This design was run with modified .lib files in place of the original ASAP7 PDK's. Gate delays, capacitances and power were changed (see the excerpt below), so these are not the results of the original ASAP7. The PDK's .lef, .gds and wire RC files are unchanged.

===== config.mk =====
export PLATFORM = asap7
export DESIGN_NAME = hls_run_sequencer
export DESIGN_NICKNAME = d
export VERILOG_FILES = /design/src/rtl/hls_run_sequencer.sv
export SDC_FILE = /design/constraint.sdc
export NUM_CORES = 2
export LEC_CHECK = 0
export BC_NLDM_LIB_FILES = /design/modified/asap7sc7p5t_AO_RVT_FF_nldm_211120.lib /design/modified/asap7sc7p5t_INVBUF_RVT_FF_nldm_220122.lib /design/modified/asap7sc7p5t_OA_RVT_FF_nldm_211120.lib /design/modified/asap7sc7p5t_SIMPLE_RVT_FF_nldm_211120.lib /design/modified/asap7sc7p5t_SEQ_RVT_FF_nldm_220123.lib
export BUFFER_PORTS_ARGS = -buffer_cell BUFx2_ASAP7_75t_R
export CAP_MARGIN = 30
export CORE_MARGIN = 1.5
export CORE_UTILIZATION = 55
export CORNER = BC
export DETAILED_ROUTE_END_ITERATION = 7
export PLACE_DENSITY = 0.85
export SYNTH_ARGS = -nofsm -noshare
export SYNTH_HDL_FRONTEND = slang
export SYNTH_SLANG_ARGS = --single-unit

===== constraint.sdc =====
# times in ps, capacitances in fF
create_clock -name clock -period 505 [get_ports clock]
set_clock_uncertainty 5 [all_clocks]
set_input_delay 101 -clock clock [delete_from_list [all_inputs] [get_ports clock]]
set_output_delay 101 -clock clock [all_outputs]
set_load 1 [all_outputs]

===== src/rtl/hls_run_sequencer.sv =====
// Drives one HLS kernel run: preload memory from a FIFO, pulse start, time the kernel, read back.
// Optional watchdog on the kernel run is enabled by defining HLS_RUN_SEQUENCER_WATCHDOG_EN.
module hls_run_sequencer #(
  parameter int unsigned ADDR_W         = 9,
  parameter int unsigned DATA_W         = 64,
  parameter int unsigned SIZE_W         = 7,
  parameter int unsigned FIFO_DEPTH     = 16,
  parameter int unsigned TIMEOUT_CYCLES = 200000000
) (
  input  logic                  clock,
  input  logic                  reset,
  input  logic                  ld_valid,
  output logic                  ld_ready,
  input  logic [DATA_W-1:0]     ld_data,
  input  logic [ADDR_W-1:0]     cfg_ld_base,
  input  logic [ADDR_W:0]       cfg_ld_len,
  input  logic [ADDR_W-1:0]     cfg_rb_base,
  input  logic [ADDR_W:0]       cfg_rb_len,
  input  logic                  go,
  output logic                  busy,
  output logic                  seq_done,
  output logic [1:0]            status,
  output logic [31:0]           cycles,
  output logic                  rb_valid,
  input  logic                  rb_ready,
  output logic [DATA_W-1:0]     rb_data,
  output logic                  start_port,
  input  logic                  done_port,
  output logic [1:0]            S_oe_ram,
  output logic [1:0]            S_we_ram,
  output logic [2*ADDR_W-1:0]   S_addr_ram,
  output logic [2*DATA_W-1:0]   S_Wdata_ram,
  output logic [2*SIZE_W-1:0]   S_data_ram_size,
  input  logic [2*DATA_W-1:0]   Sout_Rdata_ram,
  input  logic [1:0]            Sout_DataRdy
);

  localparam int unsigned PtrW = $clog2(FIFO_DEPTH);
  localparam logic [ADDR_W-1:0] AddrStep = ADDR_W'(DATA_W / 8);
  localparam logic [ADDR_W:0] IdxOne = (ADDR_W+1)'(1);

  typedef enum logic [2:0] {StIdle, StLoad, StStart, StRun, StRead, StFin} state_e;

  state_e              state_q;
  logic [DATA_W-1:0]   fifo_mem [FIFO_DEPTH];
  logic [PtrW-1:0]     wr_ptr_q, rd_ptr_q;
  logic [PtrW:0]       count_q;
  logic                fifo_empty, fifo_full, push, pop;

  logic [ADDR_W:0]     ld_len_q, rb_len_q, idx_q, idx_inc;
  logic [ADDR_W-1:0]   rb_base_q, cur_addr_q, addr_q;
  logic [DATA_W-1:0]   wdata_q, rb_data_q;
  logic                we_q, oe_q, start_q, done_q, rb_valid_q;
  logic [1:0]          status_q;
  logic [31:0]         cycles_q, cycles_inc;
  logic [SIZE_W-1:0]   size_ch0;

  // Load FIFO; a pop frees a slot in the same cycle so a full FIFO can still accept.
  assign fifo_empty = (count_q == '0);
  assign fifo_full  = (count_q == (PtrW+1)'(FIFO_DEPTH));
  assign pop        = (state_q == StLoad) && !we_q && !fifo_empty;
  assign ld_ready   = !fifo_full || pop;
  assign push       = ld_valid && ld_ready;

  always_ff @(posedge clock) begin
    if (push) fifo_mem[wr_ptr_q] <= ld_data;
  end

  always_ff @(posedge clock or posedge reset) begin
    if (reset) begin
      wr_ptr_q <= '0;
      rd_ptr_q <= '0;
      count_q  <= '0;
    end else begin
      if (push) wr_ptr_q <= wr_ptr_q + PtrW'(1);
      if (pop)  rd_ptr_q <= rd_ptr_q + PtrW'(1);
      case ({push, pop})
        2'b10:   count_q <= count_q + (PtrW+1)'(1);
        2'b01:   count_q <= count_q - (PtrW+1)'(1);
        default: ;
      endcase
    end
  end

  assign idx_inc    = idx_q + IdxOne;
  assign cycles_inc = (&cycles_q) ? cycles_q : cycles_q + 32'd1;

`ifdef HLS_RUN_SEQUENCER_WATCHDOG_EN
  localparam logic [31:0] TimeoutLimit = TIMEOUT_CYCLES;
`else
  logic unused_timeout;
  assign unused_timeout = ^TIMEOUT_CYCLES;
`endif

  always_ff @(posedge clock or posedge reset) begin
    if (reset) begin
      state_q    <= StIdle;
      ld_len_q   <= '0;
      rb_len_q   <= '0;
      rb_base_q  <= '0;
      cur_addr_q <= '0;
      idx_q      <= '0;
      addr_q     <= '0;
      wdata_q    <= '0;
      we_q       <= 1'b0;
      oe_q       <= 1'b0;
      start_q    <= 1'b0;
      done_q     <= 1'b0;
      status_q   <= '0;
      cycles_q   <= '0;
      rb_valid_q <= 1'b0;
      rb_data_q  <= '0;
    end else begin
      start_q <= 1'b0;
      done_q  <= 1'b0;
      case (state_q)
        StIdle: begin
          if (go) begin
            ld_len_q   <= cfg_ld_len;
            rb_len_q   <= cfg_rb_len;
            rb_base_q  <= cfg_rb_base;
            cur_addr_q <= cfg_ld_base;
            idx_q      <= '0;
            status_q   <= '0;
            if (cfg_ld_len == '0) begin
              state_q  <= StStart;
              start_q  <= 1'b1;
              cycles_q <= 32'd1;
            end else begin
              state_q  <= StLoad;
              cycles_q <= '0;
            end
          end
        end
        StLoad: begin
          if (we_q) begin
            if (Sout_DataRdy[0]) begin
              we_q       <= 1'b0;
              addr_q     <= '0;
              wdata_q    <= '0;
              cur_addr_q <= cur_addr_q + AddrStep;
              idx_q      <= idx_inc;
              if (idx_inc == ld_len_q) begin
                state_q  <= StStart;
                start_q  <= 1'b1;
                cycles_q <= 32'd1;
              end
            end
          end else if (!fifo_empty) begin
            we_q    <= 1'b1;
            addr_q  <= cur_addr_q;
            wdata_q <= fifo_mem[rd_ptr_q];
          end
        end
        StStart: state_q <= StRun;
        StRun: begin
          // The cycle in which done_port is seen is still counted.
          cycles_q <= cycles_inc;
          if (done_port) begin
            if (rb_len_q == '0) begin
              state_q <= StFin;
              done_q  <= 1'b1;
            end else begin
              state_q    <= StRead;
              oe_q       <= 1'b1;
              addr_q     <= rb_base_q;
              cur_addr_q <= rb_base_q;
              idx_q      <= '0;
            end
          end
`ifdef HLS_RUN_SEQUENCER_WATCHDOG_EN
          else if (cycles_inc >= TimeoutLimit) begin
            status_q <= 2'b01;
            state_q  <= StFin;
            done_q   <= 1'b1;
          end
`endif
        end
        StRead: begin
          if (oe_q) begin
            if (Sout_DataRdy[0]) begin
              oe_q       <= 1'b0;
              addr_q     <= '0;
              rb_valid_q <= 1'b1;
              rb_data_q  <= Sout_Rdata_ram[DATA_W-1:0];
            end
          end else if (rb_valid_q && rb_ready) begin
            rb_valid_q <= 1'b0;
            idx_q      <= idx_inc;
            if (idx_inc == rb_len_q) begin
              state_q <= StFin;
              done_q  <= 1'b1;
            end else begin
              oe_q       <= 1'b1;
              addr_q     <= cur_addr_q + AddrStep;
              cur_addr_q <= cur_addr_q + AddrStep;
            end
          end
        end
        StFin:   state_q <= StIdle;
        default: state_q <= StIdle;
      endcase
    end
  end

  assign size_ch0        = (we_q || oe_q) ? SIZE_W'(DATA_W) : '0;
  assign busy            = (state_q != StIdle);
  assign seq_done        = done_q;
  assign status          = status_q;
  assign cycles          = cycles_q;
  assign rb_valid        = rb_valid_q;
  assign rb_data         = rb_data_q;
  assign start_port      = start_q;
  assign S_oe_ram        = {1'b0, oe_q};
  assign S_we_ram        = {1'b0, we_q};
  assign S_addr_ram      = {{ADDR_W{1'b0}}, addr_q};
  assign S_Wdata_ram     = {{DATA_W{1'b0}}, wdata_q};
  assign S_data_ram_size = {{SIZE_W{1'b0}}, size_ch0};

  // Channel 1 is never used.
  logic unused_ch1;
  assign unused_ch1 = ^{Sout_Rdata_ram[2*DATA_W-1:DATA_W], Sout_DataRdy[1]};

endmodule

===== asap7_excerpts/config.mk =====
# Some lines of asap7/config.mk
# A value set with ?= is a default, which the design's own settings replace.
export DONT_USE_CELLS          = *x1p*_ASAP7* *xp*_ASAP7*
export DONT_USE_CELLS          += SDF* ICG*
export IO_PLACER_H             ?= M4
export IO_PLACER_V             ?= M5
export PLACE_DENSITY ?= 0.60
export MIN_ROUTING_LAYER       ?= M2
export MIN_CLK_ROUTING_LAYER   ?= M4
export MAX_ROUTING_LAYER       ?= M7

===== asap7_excerpts/tech.lef =====
# Some lines of asap7/lef/asap7_tech_1x_201209.lef
LAYER M2
  TYPE ROUTING ;
  DIRECTION HORIZONTAL ;
  WIDTH 0.018 ;
  PITCH 0.045 0.036 ;
END M2
LAYER M3
  TYPE ROUTING ;
  DIRECTION VERTICAL ;
  PITCH 0.036 ;
  WIDTH 0.018 ;
END M3
LAYER M4
  TYPE ROUTING ;
  DIRECTION HORIZONTAL ;
  PITCH 0.048 ;
  WIDTH 0.024 ;
END M4
LAYER M5
  TYPE ROUTING ;
  DIRECTION VERTICAL ;
  PITCH 0.048 ;
  WIDTH 0.024 ;
END M5
LAYER M6
  TYPE ROUTING ;
  DIRECTION HORIZONTAL ;
  PITCH 0.064 ;
  WIDTH 0.032 ;
END M6
LAYER M7
  TYPE ROUTING ;
  DIRECTION VERTICAL ;
  PITCH 0.064 ;
  WIDTH 0.032 ;
  TYPE ROUTING ;
  DIRECTION VERTICAL ;
END M7
# Some lines of asap7/lef/asap7sc7p5t_28_R_1x_220121a.lef
SITE asap7sc7p5t
  CLASS CORE ;
  SIZE 0.054 BY 0.270 ;
END asap7sc7p5t

===== asap7_excerpts/setRC.tcl =====
# Some lines of asap7/setRC.tcl
# Resistance in kohm and capacitance in fF, per um of wire. Final timing uses extracted values instead.
set_layer_rc -layer M2 -resistance 4.62311E-02 -capacitance 1.84542E-01
set_layer_rc -layer M3 -resistance 3.63251E-02 -capacitance 1.53955E-01
set_layer_rc -layer M4 -resistance 2.03083E-02 -capacitance 1.89434E-01
set_layer_rc -layer M5 -resistance 1.93005E-02 -capacitance 1.71593E-01
set_layer_rc -layer M6 -resistance 1.18619E-02 -capacitance 1.76146E-01
set_layer_rc -layer M7 -resistance 1.25311E-02 -capacitance 1.47030E-01
set_wire_rc -signal -resistance 3.23151E-02 -capacitance 1.73323E-01
set_wire_rc -clock -resistance 5.13971E-02 -capacitance 1.44549E-01

===== asap7_excerpts/modified/cells.lib =====
/* modified .lib (not the original values) */
/* An excerpt, not the whole library; the values are the modified ones that the flow read. Cells:
   for some kinds of gate, the type with the most total area after synthesis. Some cells of the
   worst setup path after layout are included. Some of that path's arcs have their delay table, with
   only the index points near the path's slews and loads. Of an arc's conditions, only those that
   set its delay on the path are kept. Further tables are examples, with their first few index
   points only. All files have the units and conditions of the first. Everything else is left out.
   */
/* /design/modified/asap7sc7p5t_AO_RVT_FF_nldm_211120.lib (modified) */
library (asap7sc7p5t_AO_RVT_FF_nldm_211120) {
  delay_model : table_lookup;
  capacitive_load_unit (1,ff);
  leakage_power_unit : "1pW";
  time_unit : "1ps";
  voltage_unit : "1V";
  nom_voltage : 0.77;
  lu_table_template (delay_template_7x7_x1) {
    variable_1 : input_net_transition;
    variable_2 : total_output_net_capacitance;
  }
  power_lut_template (power_template_7x7_x1) {
    variable_1 : input_transition_time;
    variable_2 : total_output_net_capacitance;
  }
  cell (AO21x1_ASAP7_75t_R) {
    area : 0.08748;
    leakage_power () {
      value : 121.382;
    }
    pin (Y) {
      direction : output;
      function : "(A1 * A2) + (B)";
      max_capacitance : 46.08;
      timing () {
        related_pin : "B";
        timing_sense : positive_unate;
        timing_type : combinational;
        when : "(!A1 * A2)";
        cell_fall (delay_template_7x7_x1) {
          index_1 ("20, 40");
          index_2 ("0.72, 1.44");
          values ( \
            "20.5539, 23.0471", \
            "24.1984, 26.7869" \
          );
        }
      }
      internal_power () {
        related_pin : "B";
        when : "(!A1 * !A2)";
        rise_power (power_template_7x7_x1) {
          index_1 ("5, 10");
          index_2 ("0.72, 1.44, 2.88");
          values ( \
            "0.122072, 0.127815, 0.132795", \
            "0.11621, 0.120936, 0.126091" \
          );
        }
      }
    }
    pin (A1) {
      direction : input;
      capacitance : 0.713009;
    }
    pin (A2) {
      direction : input;
      capacitance : 0.729299;
    }
    pin (B) {
      direction : input;
      capacitance : 0.729632;
    }
  }
}
/* /design/modified/asap7sc7p5t_INVBUF_RVT_FF_nldm_220122.lib (modified) */
library (asap7sc7p5t_INVBUF_RVT_FF_nldm_211120) {
  lu_table_template (delay_template_7x7_x1) {
    variable_1 : input_net_transition;
    variable_2 : total_output_net_capacitance;
  }
  cell (BUFx2_ASAP7_75t_R) {
    area : 0.0729;
    leakage_power () {
      value : 134.817;
    }
    pin (Y) {
      direction : output;
      function : "A";
      max_capacitance : 92.16;
    }
    pin (A) {
      direction : input;
      capacitance : 0.807859;
    }
  }
  cell (BUFx3_ASAP7_75t_R) {
    area : 0.08748;
    pin (Y) {
      direction : output;
      function : "A";
      max_capacitance : 92.16;
      timing () {
        related_pin : "A";
        timing_sense : positive_unate;
        timing_type : combinational;
        cell_rise (delay_template_7x7_x1) {
          index_1 ("80, 160");
          index_2 ("2.88, 5.76, 11.52, 23.04");
          values ( \
            "23.7893, 26.5594, 31.506, 40.9851", \
            "29.2586, 32.2519, 37.187, 46.602" \
          );
        }
      }
    }
    pin (A) {
      direction : input;
      capacitance : 0.970918;
    }
  }
  cell (INVx1_ASAP7_75t_R) {
    area : 0.04374;
    leakage_power () {
      value : 34.247;
    }
    pin (Y) {
      direction : output;
      function : "!A";
      max_capacitance : 46.08;
      timing () {
        related_pin : "A";
        timing_sense : negative_unate;
        timing_type : combinational;
        cell_rise (delay_template_7x7_x1) {
          index_1 ("10, 20, 40");
          index_2 ("5.76, 11.52");
          values ( \
            "19.3803, 33.8587", \
            "22.7308, 37.1632", \
            "29.3843, 44.0455" \
          );
        }
      }
    }
    pin (A) {
      direction : input;
      capacitance : 0.813622;
    }
  }
}
/* /design/modified/asap7sc7p5t_OA_RVT_FF_nldm_211120.lib (modified) */
library (asap7sc7p5t_OA_RVT_FF_nldm_211120) {
  lu_table_template (delay_template_7x7_x1) {
    variable_1 : input_net_transition;
    variable_2 : total_output_net_capacitance;
  }
  cell (OA211x2_ASAP7_75t_R) {
    area : 0.11664;
    leakage_power () {
      value : 120.857;
    }
    pin (Y) {
      direction : output;
      function : "(A1 * B * C) + (A2 * B * C)";
      max_capacitance : 92.16;
    }
    pin (A1) {
      direction : input;
      capacitance : 0.530343;
    }
    pin (A2) {
      direction : input;
      capacitance : 0.559011;
    }
    pin (B) {
      direction : input;
      capacitance : 0.428277;
    }
    pin (C) {
      direction : input;
      capacitance : 0.438316;
    }
  }
  cell (OA21x2_ASAP7_75t_R) {
    area : 0.10206;
    pin (Y) {
      direction : output;
      function : "(A1 * B) + (A2 * B)";
      max_capacitance : 92.16;
      timing () {
        related_pin : "A1";
        timing_sense : positive_unate;
        timing_type : combinational;
        cell_rise (delay_template_7x7_x1) {
          index_1 ("10, 20, 40");
          index_2 ("5.76, 11.52, 23.04");
          values ( \
            "38.2019, 50.7788, 75.0385", \
            "42.6129, 55.1951, 79.4535", \
            "49.3417, 62.0613, 86.3683" \
          );
        }
      }
    }
    pin (A1) {
      direction : input;
      capacitance : 0.60599;
    }
    pin (A2) {
      direction : input;
      capacitance : 0.63552;
    }
    pin (B) {
      direction : input;
      capacitance : 0.623595;
    }
  }
}
/* /design/modified/asap7sc7p5t_SIMPLE_RVT_FF_nldm_211120.lib (modified) */
library (asap7sc7p5t_SIMPLE_RVT_FF_nldm_250407) {
  lu_table_template (delay_template_7x7) {
    variable_1 : input_net_transition;
    variable_2 : total_output_net_capacitance;
  }
  power_lut_template (power_template_7x7) {
    variable_1 : input_transition_time;
    variable_2 : total_output_net_capacitance;
  }
  cell (AND3x1_ASAP7_75t_R) {
    area : 0.08748;
    cell_leakage_power : 95.4338;
    leakage_power () {
      value : 95.4338;
    }
    pin (Y) {
      direction : output;
      function : "(A * B * C)";
      max_capacitance : 46.08;
    }
    pin (A) {
      direction : input;
      capacitance : 0.764387;
    }
    pin (B) {
      direction : input;
      capacitance : 0.716563;
    }
    pin (C) {
      direction : input;
      capacitance : 0.755138;
    }
  }
  cell (AND4x2_ASAP7_75t_R) {
    area : 0.11664;
    pin (Y) {
      direction : output;
      function : "(A * B * C * D)";
      max_capacitance : 92.16;
      timing () {
        related_pin : "C";
        timing_sense : positive_unate;
        timing_type : combinational;
        cell_rise (delay_template_7x7) {
          index_1 ("20, 40");
          index_2 ("1.44, 2.88, 5.76, 11.52");
          values ( \
            "37.8045, 42.1848, 49.3147, 61.3492", \
            "41.2477, 45.7191, 52.9216, 65.0022" \
          );
        }
      }
    }
    pin (A) {
      direction : input;
      capacitance : 0.768512;
    }
    pin (B) {
      direction : input;
      capacitance : 0.717961;
    }
    pin (C) {
      direction : input;
      capacitance : 0.715299;
    }
    pin (D) {
      direction : input;
      capacitance : 0.736045;
    }
  }
  cell (FAx1_ASAP7_75t_R) {
    area : 0.20412;
    cell_leakage_power : 226.871;
    leakage_power () {
      value : 226.871;
    }
    pin (CON) {
      direction : output;
      function : "(!A * !B) + (!A * !CI) + (!B * !CI)";
      max_capacitance : 46.08;
      timing () {
        related_pin : "A";
        timing_sense : negative_unate;
        timing_type : combinational;
        cell_rise (delay_template_7x7) {
          index_1 ("5, 10, 20");
          index_2 ("0.72, 1.44");
          values ( \
            "19.9455, 25.3129", \
            "21.8686, 27.2541", \
            "25.3865, 30.7717" \
          );
        }
      }
    }
    pin (SN) {
      direction : output;
      function : "(A * B * !CI) + (A * !B * CI) + (!A * B * CI) + (!A * !B * !CI)";
      max_capacitance : 46.08;
    }
    pin (A) {
      direction : input;
      capacitance : 2.3702;
    }
    pin (B) {
      direction : input;
      capacitance : 2.6007;
    }
    pin (CI) {
      direction : input;
      capacitance : 1.9155;
    }
  }
  cell (NAND2x1_ASAP7_75t_R) {
    area : 0.08748;
    cell_leakage_power : 96.3901;
    leakage_power () {
      value : 96.3901;
    }
    pin (Y) {
      direction : output;
      function : "(!A) + (!B)";
      max_capacitance : 46.08;
      timing () {
        related_pin : "A";
        timing_sense : negative_unate;
        timing_type : combinational;
        cell_rise (delay_template_7x7) {
          index_1 ("5, 10, 20");
          index_2 ("0.72, 1.44, 2.88");
          values ( \
            "10.7794, 13.5625, 18.9725", \
            "13.0576, 15.8574, 21.3043", \
            "17.0891, 20.4204, 26.082" \
          );
        }
      }
    }
    pin (A) {
      direction : input;
      capacitance : 1.46741;
    }
    pin (B) {
      direction : input;
      capacitance : 1.46955;
    }
  }
  cell (NOR2x1_ASAP7_75t_R) {
    area : 0.08748;
    cell_leakage_power : 72.4792;
    leakage_power () {
      value : 72.4792;
    }
    pin (Y) {
      direction : output;
      function : "(!A * !B)";
      max_capacitance : 46.08;
      timing () {
        related_pin : "B";
        timing_sense : negative_unate;
        timing_type : combinational;
        cell_fall (delay_template_7x7) {
          index_1 ("160, 320");
          index_2 ("0.72, 1.44");
          values ( \
            "22.8129, 30.1863", \
            "29.4235, 39.2639" \
          );
        }
      }
      internal_power () {
        related_pin : "B";
        rise_power (power_template_7x7) {
          index_1 ("5, 10, 20");
          index_2 ("0.72, 1.44, 2.88");
          values ( \
            "0.716816, 0.733381, 0.746705", \
            "0.698398, 0.712136, 0.73024", \
            "0.695143, 0.702114, 0.71366" \
          );
        }
      }
    }
    pin (A) {
      direction : input;
      capacitance : 1.28554;
    }
    pin (B) {
      direction : input;
      capacitance : 1.30294;
    }
  }
  cell (OR3x1_ASAP7_75t_R) {
    area : 0.08748;
    cell_leakage_power : 96.1048;
    leakage_power () {
      value : 96.1048;
    }
    pin (Y) {
      direction : output;
      function : "(A) + (B) + (C)";
      max_capacitance : 46.08;
      timing () {
        related_pin : "A";
        timing_sense : positive_unate;
        timing_type : combinational;
        cell_rise (delay_template_7x7) {
          index_1 ("5, 10, 20");
          index_2 ("0.72, 1.44");
          values ( \
            "9.88567, 11.9454", \
            "11.2783, 13.3406", \
            "13.1805, 15.2725" \
          );
        }
      }
    }
    pin (A) {
      direction : input;
      capacitance : 0.627547;
    }
    pin (B) {
      direction : input;
      capacitance : 0.58866;
    }
    pin (C) {
      direction : input;
      capacitance : 0.620417;
    }
  }
  cell (TIEHIx1_ASAP7_75t_R) {
    area : 0.04374;
    cell_leakage_power : 1.32321;
    leakage_power () {
      value : 1.32321;
    }
    pin (H) {
      direction : output;
      function : "1";
    }
  }
  cell (XNOR2x2_ASAP7_75t_R) {
    area : 0.16038;
    cell_leakage_power : 267.051;
    leakage_power () {
      value : 267.051;
    }
    pin (Y) {
      direction : output;
      function : "(A * B) + (!A * !B)";
      max_capacitance : 92.16;
      timing () {
        related_pin : "A";
        timing_sense : non_unate;
        timing_type : combinational;
        cell_rise (delay_template_7x7) {
          index_1 ("5, 10, 20");
          index_2 ("1.44, 2.88");
          values ( \
            "25.9191, 28.7534", \
            "27.3634, 30.2044", \
            "29.8911, 32.7285" \
          );
        }
      }
    }
    pin (A) {
      direction : input;
      capacitance : 1.02813;
    }
    pin (B) {
      direction : input;
      capacitance : 0.963623;
    }
  }
}
/* /design/modified/asap7sc7p5t_SEQ_RVT_FF_nldm_220123.lib (modified) */
library (asap7sc7p5t_SEQ_RVT_FF_nldm_220123) {
  lu_table_template (delay_template_7x7) {
    variable_1 : input_net_transition;
    variable_2 : total_output_net_capacitance;
  }
  power_lut_template (passive_power_template_7x1) {
    variable_1 : input_transition_time;
  }
  cell (DFFASRHQNx1_ASAP7_75t_R) {
    area : 0.37908;
    pin (QN) {
      direction : output;
      function : "IQN";
      max_capacitance : 46.08;
      timing () {
        related_pin : "CLK";
        timing_sense : non_unate;
        timing_type : rising_edge;
        cell_fall (delay_template_7x7) {
          index_1 ("10, 20, 40");
          index_2 ("0.72, 1.44, 2.88");
          values ( \
            "55.9403, 61.7075, 70.9929", \
            "60.0595, 65.8176, 75.1157", \
            "66.1601, 71.9134, 81.1979" \
          );
        }
      }
    }
    pin (CLK) {
      direction : input;
      capacitance : 0.493089;
    }
    pin (D) {
      direction : input;
      capacitance : 0.61096;
    }
    pin (RESETN) {
      direction : input;
      capacitance : 0.786851;
    }
    pin (SETN) {
      direction : input;
      capacitance : 1.14117;
    }
    ff (IQN,IQNN) {
      clear : "!SETN";
      clocked_on : "CLK";
      next_state : "!D";
      preset : "!RESETN";
    }
  }
  cell (DFFHQNx1_ASAP7_75t_R) {
    area : 0.2916;
    leakage_power () {
      value : 164.261;
    }
    pin (QN) {
      direction : output;
      function : "IQN";
      max_capacitance : 46.08;
    }
    pin (CLK) {
      direction : input;
      capacitance : 0.51157;
      internal_power () {
        when : "(!D * !QN)";
        fall_power (passive_power_template_7x1) {
          index_1 ("5, 10");
          values ( \
            "0.766435, 0.760248" \
          );
        }
      }
    }
    pin (D) {
      direction : input;
      capacitance : 0.608923;
    }
    ff (IQN,IQNN) {
      clocked_on : "CLK";
      next_state : "!D";
    }
  }
}

# results with the modified .lib
Use of the excerpt's cells after synthesis
{"cell": "DFFHQNx1", "n": 1024, "area_um2": 298.598}
{"cell": "AO21x1", "n": 1135, "area_um2": 99.290}
{"cell": "NOR2x1", "n": 1048, "area_um2": 91.679}
{"cell": "DFFASRHQNx1", "n": 238, "area_um2": 90.221}
{"cell": "OA211x2", "n": 539, "area_um2": 62.869}
{"cell": "NAND2x1", "n": 631, "area_um2": 55.200}
{"cell": "BUFx2", "n": 562, "area_um2": 40.970}
{"cell": "INVx1", "n": 757, "area_um2": 33.111}
{"cell": "OR3x1", "n": 293, "area_um2": 25.632}
{"cell": "OA21x2", "n": 186, "area_um2": 18.983}
{"cell": "AND3x1", "n": 171, "area_um2": 14.959}
{"cell": "BUFx3", "n": 100, "area_um2": 8.748}
{"cell": "XNOR2x2", "n": 21, "area_um2": 3.368}
{"cell": "FAx1", "n": 2, "area_um2": 0.408}
{"cell": "AND4x2", "n": 1, "area_um2": 0.117}
{"cell": "TIEHIx1", "n": 1, "area_um2": 0.044}
{"cell": "types not in the excerpt (29)", "n": 220, "area_um2": 27.221}
{"cell": "all cells", "n": 6929, "area_um2": 871.417}

Cell delays on the worst setup path of the routed design
With extracted wires. A load is pins plus wire; the timer also models wire resistance, so a delay can differ from the table's value at that load.
{"block": "layout_launch", "path_kind": "register -> register", "launch_clk_at_ps": 88.4}
{"cell": "DFFASRHQNx1", "pins": "CLK -> QN", "edges": "rise -> fall", "input_wire_delay_ps": 0.0, "input_slew_ps": 16.8, "fanout": 1, "output_load_fF": 1.10, "cell_delay_ps": 61.7}
{"cell": "BUFx3", "pins": "A -> Y", "edges": "fall -> fall", "input_wire_delay_ps": 0.1, "input_slew_ps": 24.5, "fanout": 10, "output_load_fF": 9.85, "cell_delay_ps": 23.2}
{"cell": "INVx1", "pins": "A -> Y", "edges": "fall -> rise", "input_wire_delay_ps": 0.9, "input_slew_ps": 19.5, "fanout": 7, "output_load_fF": 6.21, "cell_delay_ps": 23.4}
{"cell": "AND4x2", "pins": "C -> Y", "edges": "rise -> rise", "input_wire_delay_ps": 0.3, "input_slew_ps": 39.4, "fanout": 4, "output_load_fF": 4.18, "cell_delay_ps": 48.6}
{"cell": "OA21x2", "pins": "A1 -> Y", "edges": "rise -> rise", "input_wire_delay_ps": 0.6, "input_slew_ps": 29.3, "fanout": 11, "output_load_fF": 15.25, "cell_delay_ps": 61.2}
{"cell": "BUFx3", "pins": "A -> Y", "edges": "rise -> rise", "input_wire_delay_ps": 10.5, "input_slew_ps": 89.6, "fanout": 10, "output_load_fF": 9.94, "cell_delay_ps": 30.3}
{"cell": "AND4x2", "pins": "C -> Y", "edges": "rise -> rise", "input_wire_delay_ps": 1.1, "input_slew_ps": 23.7, "fanout": 2, "output_load_fF": 2.94, "cell_delay_ps": 42.9}
{"cell": "BUFx6f", "pins": "A -> Y", "edges": "rise -> rise", "input_wire_delay_ps": 0.2, "input_slew_ps": 25.0, "fanout": 52, "output_load_fF": 66.13, "cell_delay_ps": 19.8}
{"cell": "NOR2x1", "pins": "B -> Y", "edges": "rise -> fall", "input_wire_delay_ps": 70.0, "input_slew_ps": 220.0, "fanout": 1, "output_load_fF": 0.80, "cell_delay_ps": 26.2}
{"cell": "AO21x1", "pins": "B -> Y", "edges": "fall -> fall", "input_wire_delay_ps": 0.1, "input_slew_ps": 39.0, "fanout": 1, "output_load_fF": 0.68, "cell_delay_ps": 23.8}
{"block": "layout_capture", "arrival_time_ps": 533.4, "required_ps": 579.8, "setup_slack_ps": 46.3}

# results with the modified .lib
==> results_dict.tcl <==
set metrics [dict create \
    relSlewSlack 0.00826 \
    cp_max_fo 52 \
    finalSetupTns_ps 0 \
    syn_avg_cell_area_um2 0.126 \
    crit_required_ps 580 \
    io_pins 505 \
    max_freq_ghz 2.18 \
    internal-power_mw 14.5 \
    violations "hold timing" \
    timing.critical_path.to "fifo_mem[9][0]" \
    setup_viol 0 \
    synth_warnings 1 \
    drive_above_1_share 0.199 \
    die_area_um2 1830 \
    grt_pass1_vias 51814 \
    r2r_end "fifo_mem[9][0]" \
    area_delta_synth_final_pct 4.76 \
    fin_crit_sh 0.908 \
    first_pass_iters 6 \
    n_antenna_cell 0 \
    num_rows 146 \
    peakVddDrop_v 0.00803 \
    n_fill_cell 7272 \
    hold_slack_ps -0.877 \
    finalMaxSlewViolations 0 \
    postSynth.asyncResetShare 0.189 \
    initial_core_util 0.556 \
    gp_congestion 0.580 \
    power.total_mw 22.5 \
    power.share.clock 0.110 \
    critPathLaunchType "flip-flop" \
    fp.dieH_um 42.8 \
    hpwl_mm 11.4 \
    min_path_type "in -> async" \
    ctsLongestPathBuffers 3 \
    cts_root_buf "BUFx8" \
    p_leak_nw 679 \
    detail_route.wl_per_cell_um 2.37 \
    cts_made_buffers 49 \
    post_cts_resized 0 \
    synth_top_area_frac 0.343 \
    cts_setup_buffers 0 \
    cts_tree "done" \
    viasPerCell 7.84 \
    critPathArrivalTime_ps 533 \
    seq_power_share 0.420 \
    hold_viol 1 \
    ys_ff_latch 1262 \
    synthCells 6929 \
    nets 7383 \
    tightest_slew_ps 317 \
    clk_pin_slew_worst_paths_ps 17 \
    swShare 0.354 \
    numPortBuffers 349 \
    critPathKind "reg -> reg" \
    wl_m3_mm 8.38 \
    startpoint "state_q[0]" \
    grt_start_max_net_pins 120 \
    routed-wl-m4_mm 2.41 \
    ctsHoldBuffers 0 \
    powerDensity_nw_per_um2 24700 \
    overflow 0 \
    power.switching_mw 7.98 \
    clk_latency_ps 90 \
    combinationalPowerShare 0.471 \
    route.detailed.drc 0 \
    wl_mm 17.9 \
    final.min_clock_period_ps 459 \
    rsz0062_at_grt "no" \
    synth_cell_type_count 45 \
    wl_m2_mm 6.71 \
    synth_area_leaders "DFFHQNx1 34%, AO21x1 11%, NOR2x1 11%" \
    grt_pass1_wl_mm 27.4 \
    regToRegSetupSlack_ps 46 \
    synth_area_um2 871 \
    maxCapViolCount 0 \
    coreArea_um2 1570 \
    initialDrtViolationCount 1705 \
    outcome "finished with violations" \
    synthFlopType "DFFHQNx1" \
    ys_seq_area_frac 0.446 \
    rr_worst_depth 9 \
    grt_use_total 0.112 \
    yosysTopAreaCell "DFFHQNx1" \
    reg2reg_from "state_q[0]" \
    end_kind "flip-flop" \
    cts_sinks 1262 \
    cts.htree.levels 2 \
    num_vias 59221 \
    ant_nets 0 \
    dieWidth_um 42.8 \
]
## per-layer routing
metal  vias up  track usage
M4         304       0.0241
M1       22729            -
M2       32072        0.284
M5           4       0.0173
M7           -            0
M3        4112        0.222
M6           0            0
## sequential cells by signal (all words and copies together) (netlist names), 3 cells and up
| register | flops |
|---|---|
| rd_ptr_q | 4 |
| rb_len_q | 10 |
| idx_q | 10 |
| addr_q | 9 |
| fifo_mem | 1024 |
| cur_addr_q | 9 |
| wdata_q | 64 |
| rb_data | 64 |
| state_q | 3 |
| wr_ptr_q | 4 |
| ld_len_q | 10 |
| rb_base_q | 9 |
| cycles | 32 |
| count_q | 5 |
## through the flow
stage | cells | utilization | area (µm²) | hold slack [ps] | worst slack, ps
global route | 7550 | 0.583 | 913 | 6.41 | 42.1
detailed placement | 7458 | 0.569 | 891 | 52.2 | 61.7
finish | 7550 | 0.583 | 913 | -0.877 | 46.3
CTS | 7550 | 0.583 | 913 | 5.32 | 60.2
floorplan | 7255 | - | 886 | 49.9 | 54.4
global placement | 7457 | 0.569 | 891 | 51.6 | 69.0
## how the worst min path moves through the flow
stage / cells after the start / slack [ps] / end
after floorplan: 1 / 50 / rb_valid
after CTS: 2 / 5 / rb_data[37]
after global placement: 1 / 52 / rb_valid
after detailed placement: 1 / 52 / rb_valid
after global routing: 2 / 6 / rb_data[42]
final: 2 / -0.9 / rb_data[42]
## power by group through the flow
stage	clock network (mW)	registers, mW	logic (mW)
global route	2.57	9.56	11.0
detailed placement	0	9.60	10.5
floorplan	0	9.46	9.45
finish	2.47	9.45	10.6
CTS	2.48	9.46	10.5
global placement	0	9.56	10.3
## logic make-up after synthesis
family / Yosys count / synth area share
xor gates and xnor gates: 28 / 0.00517
other: 2 / 0.000100
DFF: 1262 / 0.446
adders and majority gates: 2 / 0.000468
and+or+nand+nor: 2253 / 0.228
AOI/OAI and AO/OA: 1958 / 0.224
buffers and inverters: 1424 / 0.0959
## synth_stat cells (22+ instances only)
cell,n
AND4x1,22
OA211x2,539
BUFx3,100
NAND2x1,631
INVx1,757
OA21x2,186
OR3x1,293
AND3x1,171
BUFx2,562
DFFASRHQNx1,238
DFFHQNx1,1024
NOR2x1,1048
AND2x2,23
AO221x1,32
AO21x1,1135
## worst max-delay path, stage by stage, from the launching register on
cell and delay [ps]:
DFFASRHQNx1 62, BUFx3 23, INVx1 23, AND4x2 49, OA21x2 61, BUFx3 30
AND4x2 43, BUFx6f 20, NOR2x1 26, AO21x1 24
## cell type report
type	instances	area, µm²	area share
clock buffers	69	17.7	0.0194
multi-input cells	4241	400	0.439
clock inverters	23	4.08	0.00447
well taps	366	10.7	0.0117
repair buffers	504	43.7	0.0479
inverters	757	33.2	0.0364
tie cells	328	14.3	0.0157
flip-flops and latches	1262	389	0.426
## cell usage in the layout (no fill, tap or decap), types with 12 or more instances in the layout
cell type,Yosys,layout
AND2x2,23,23
AND3x1,171,170
AND4x1,22,14
AO21x1,1135,1135
AO221x1,32,32
BUFx16f,0,45
BUFx2,562,355
BUFx3,100,95
BUFx6f,5,57
DFFASRHQNx1,238,238
DFFHQNx1,1024,1024
INVx1,757,753
NAND2x1,631,629
NOR2x1,1048,1046
OA211x2,539,539
OA21x2,186,186
OAI21x1,18,18
OAI22x1,13,13
OR2x2,16,16
OR3x1,293,292
OR4x1,17,17
OR5x1,12,12
TIEHIx1,1,238
TIELOx1,1,90
XNOR2x2,21,21
(Power assumes the default switching activity.)
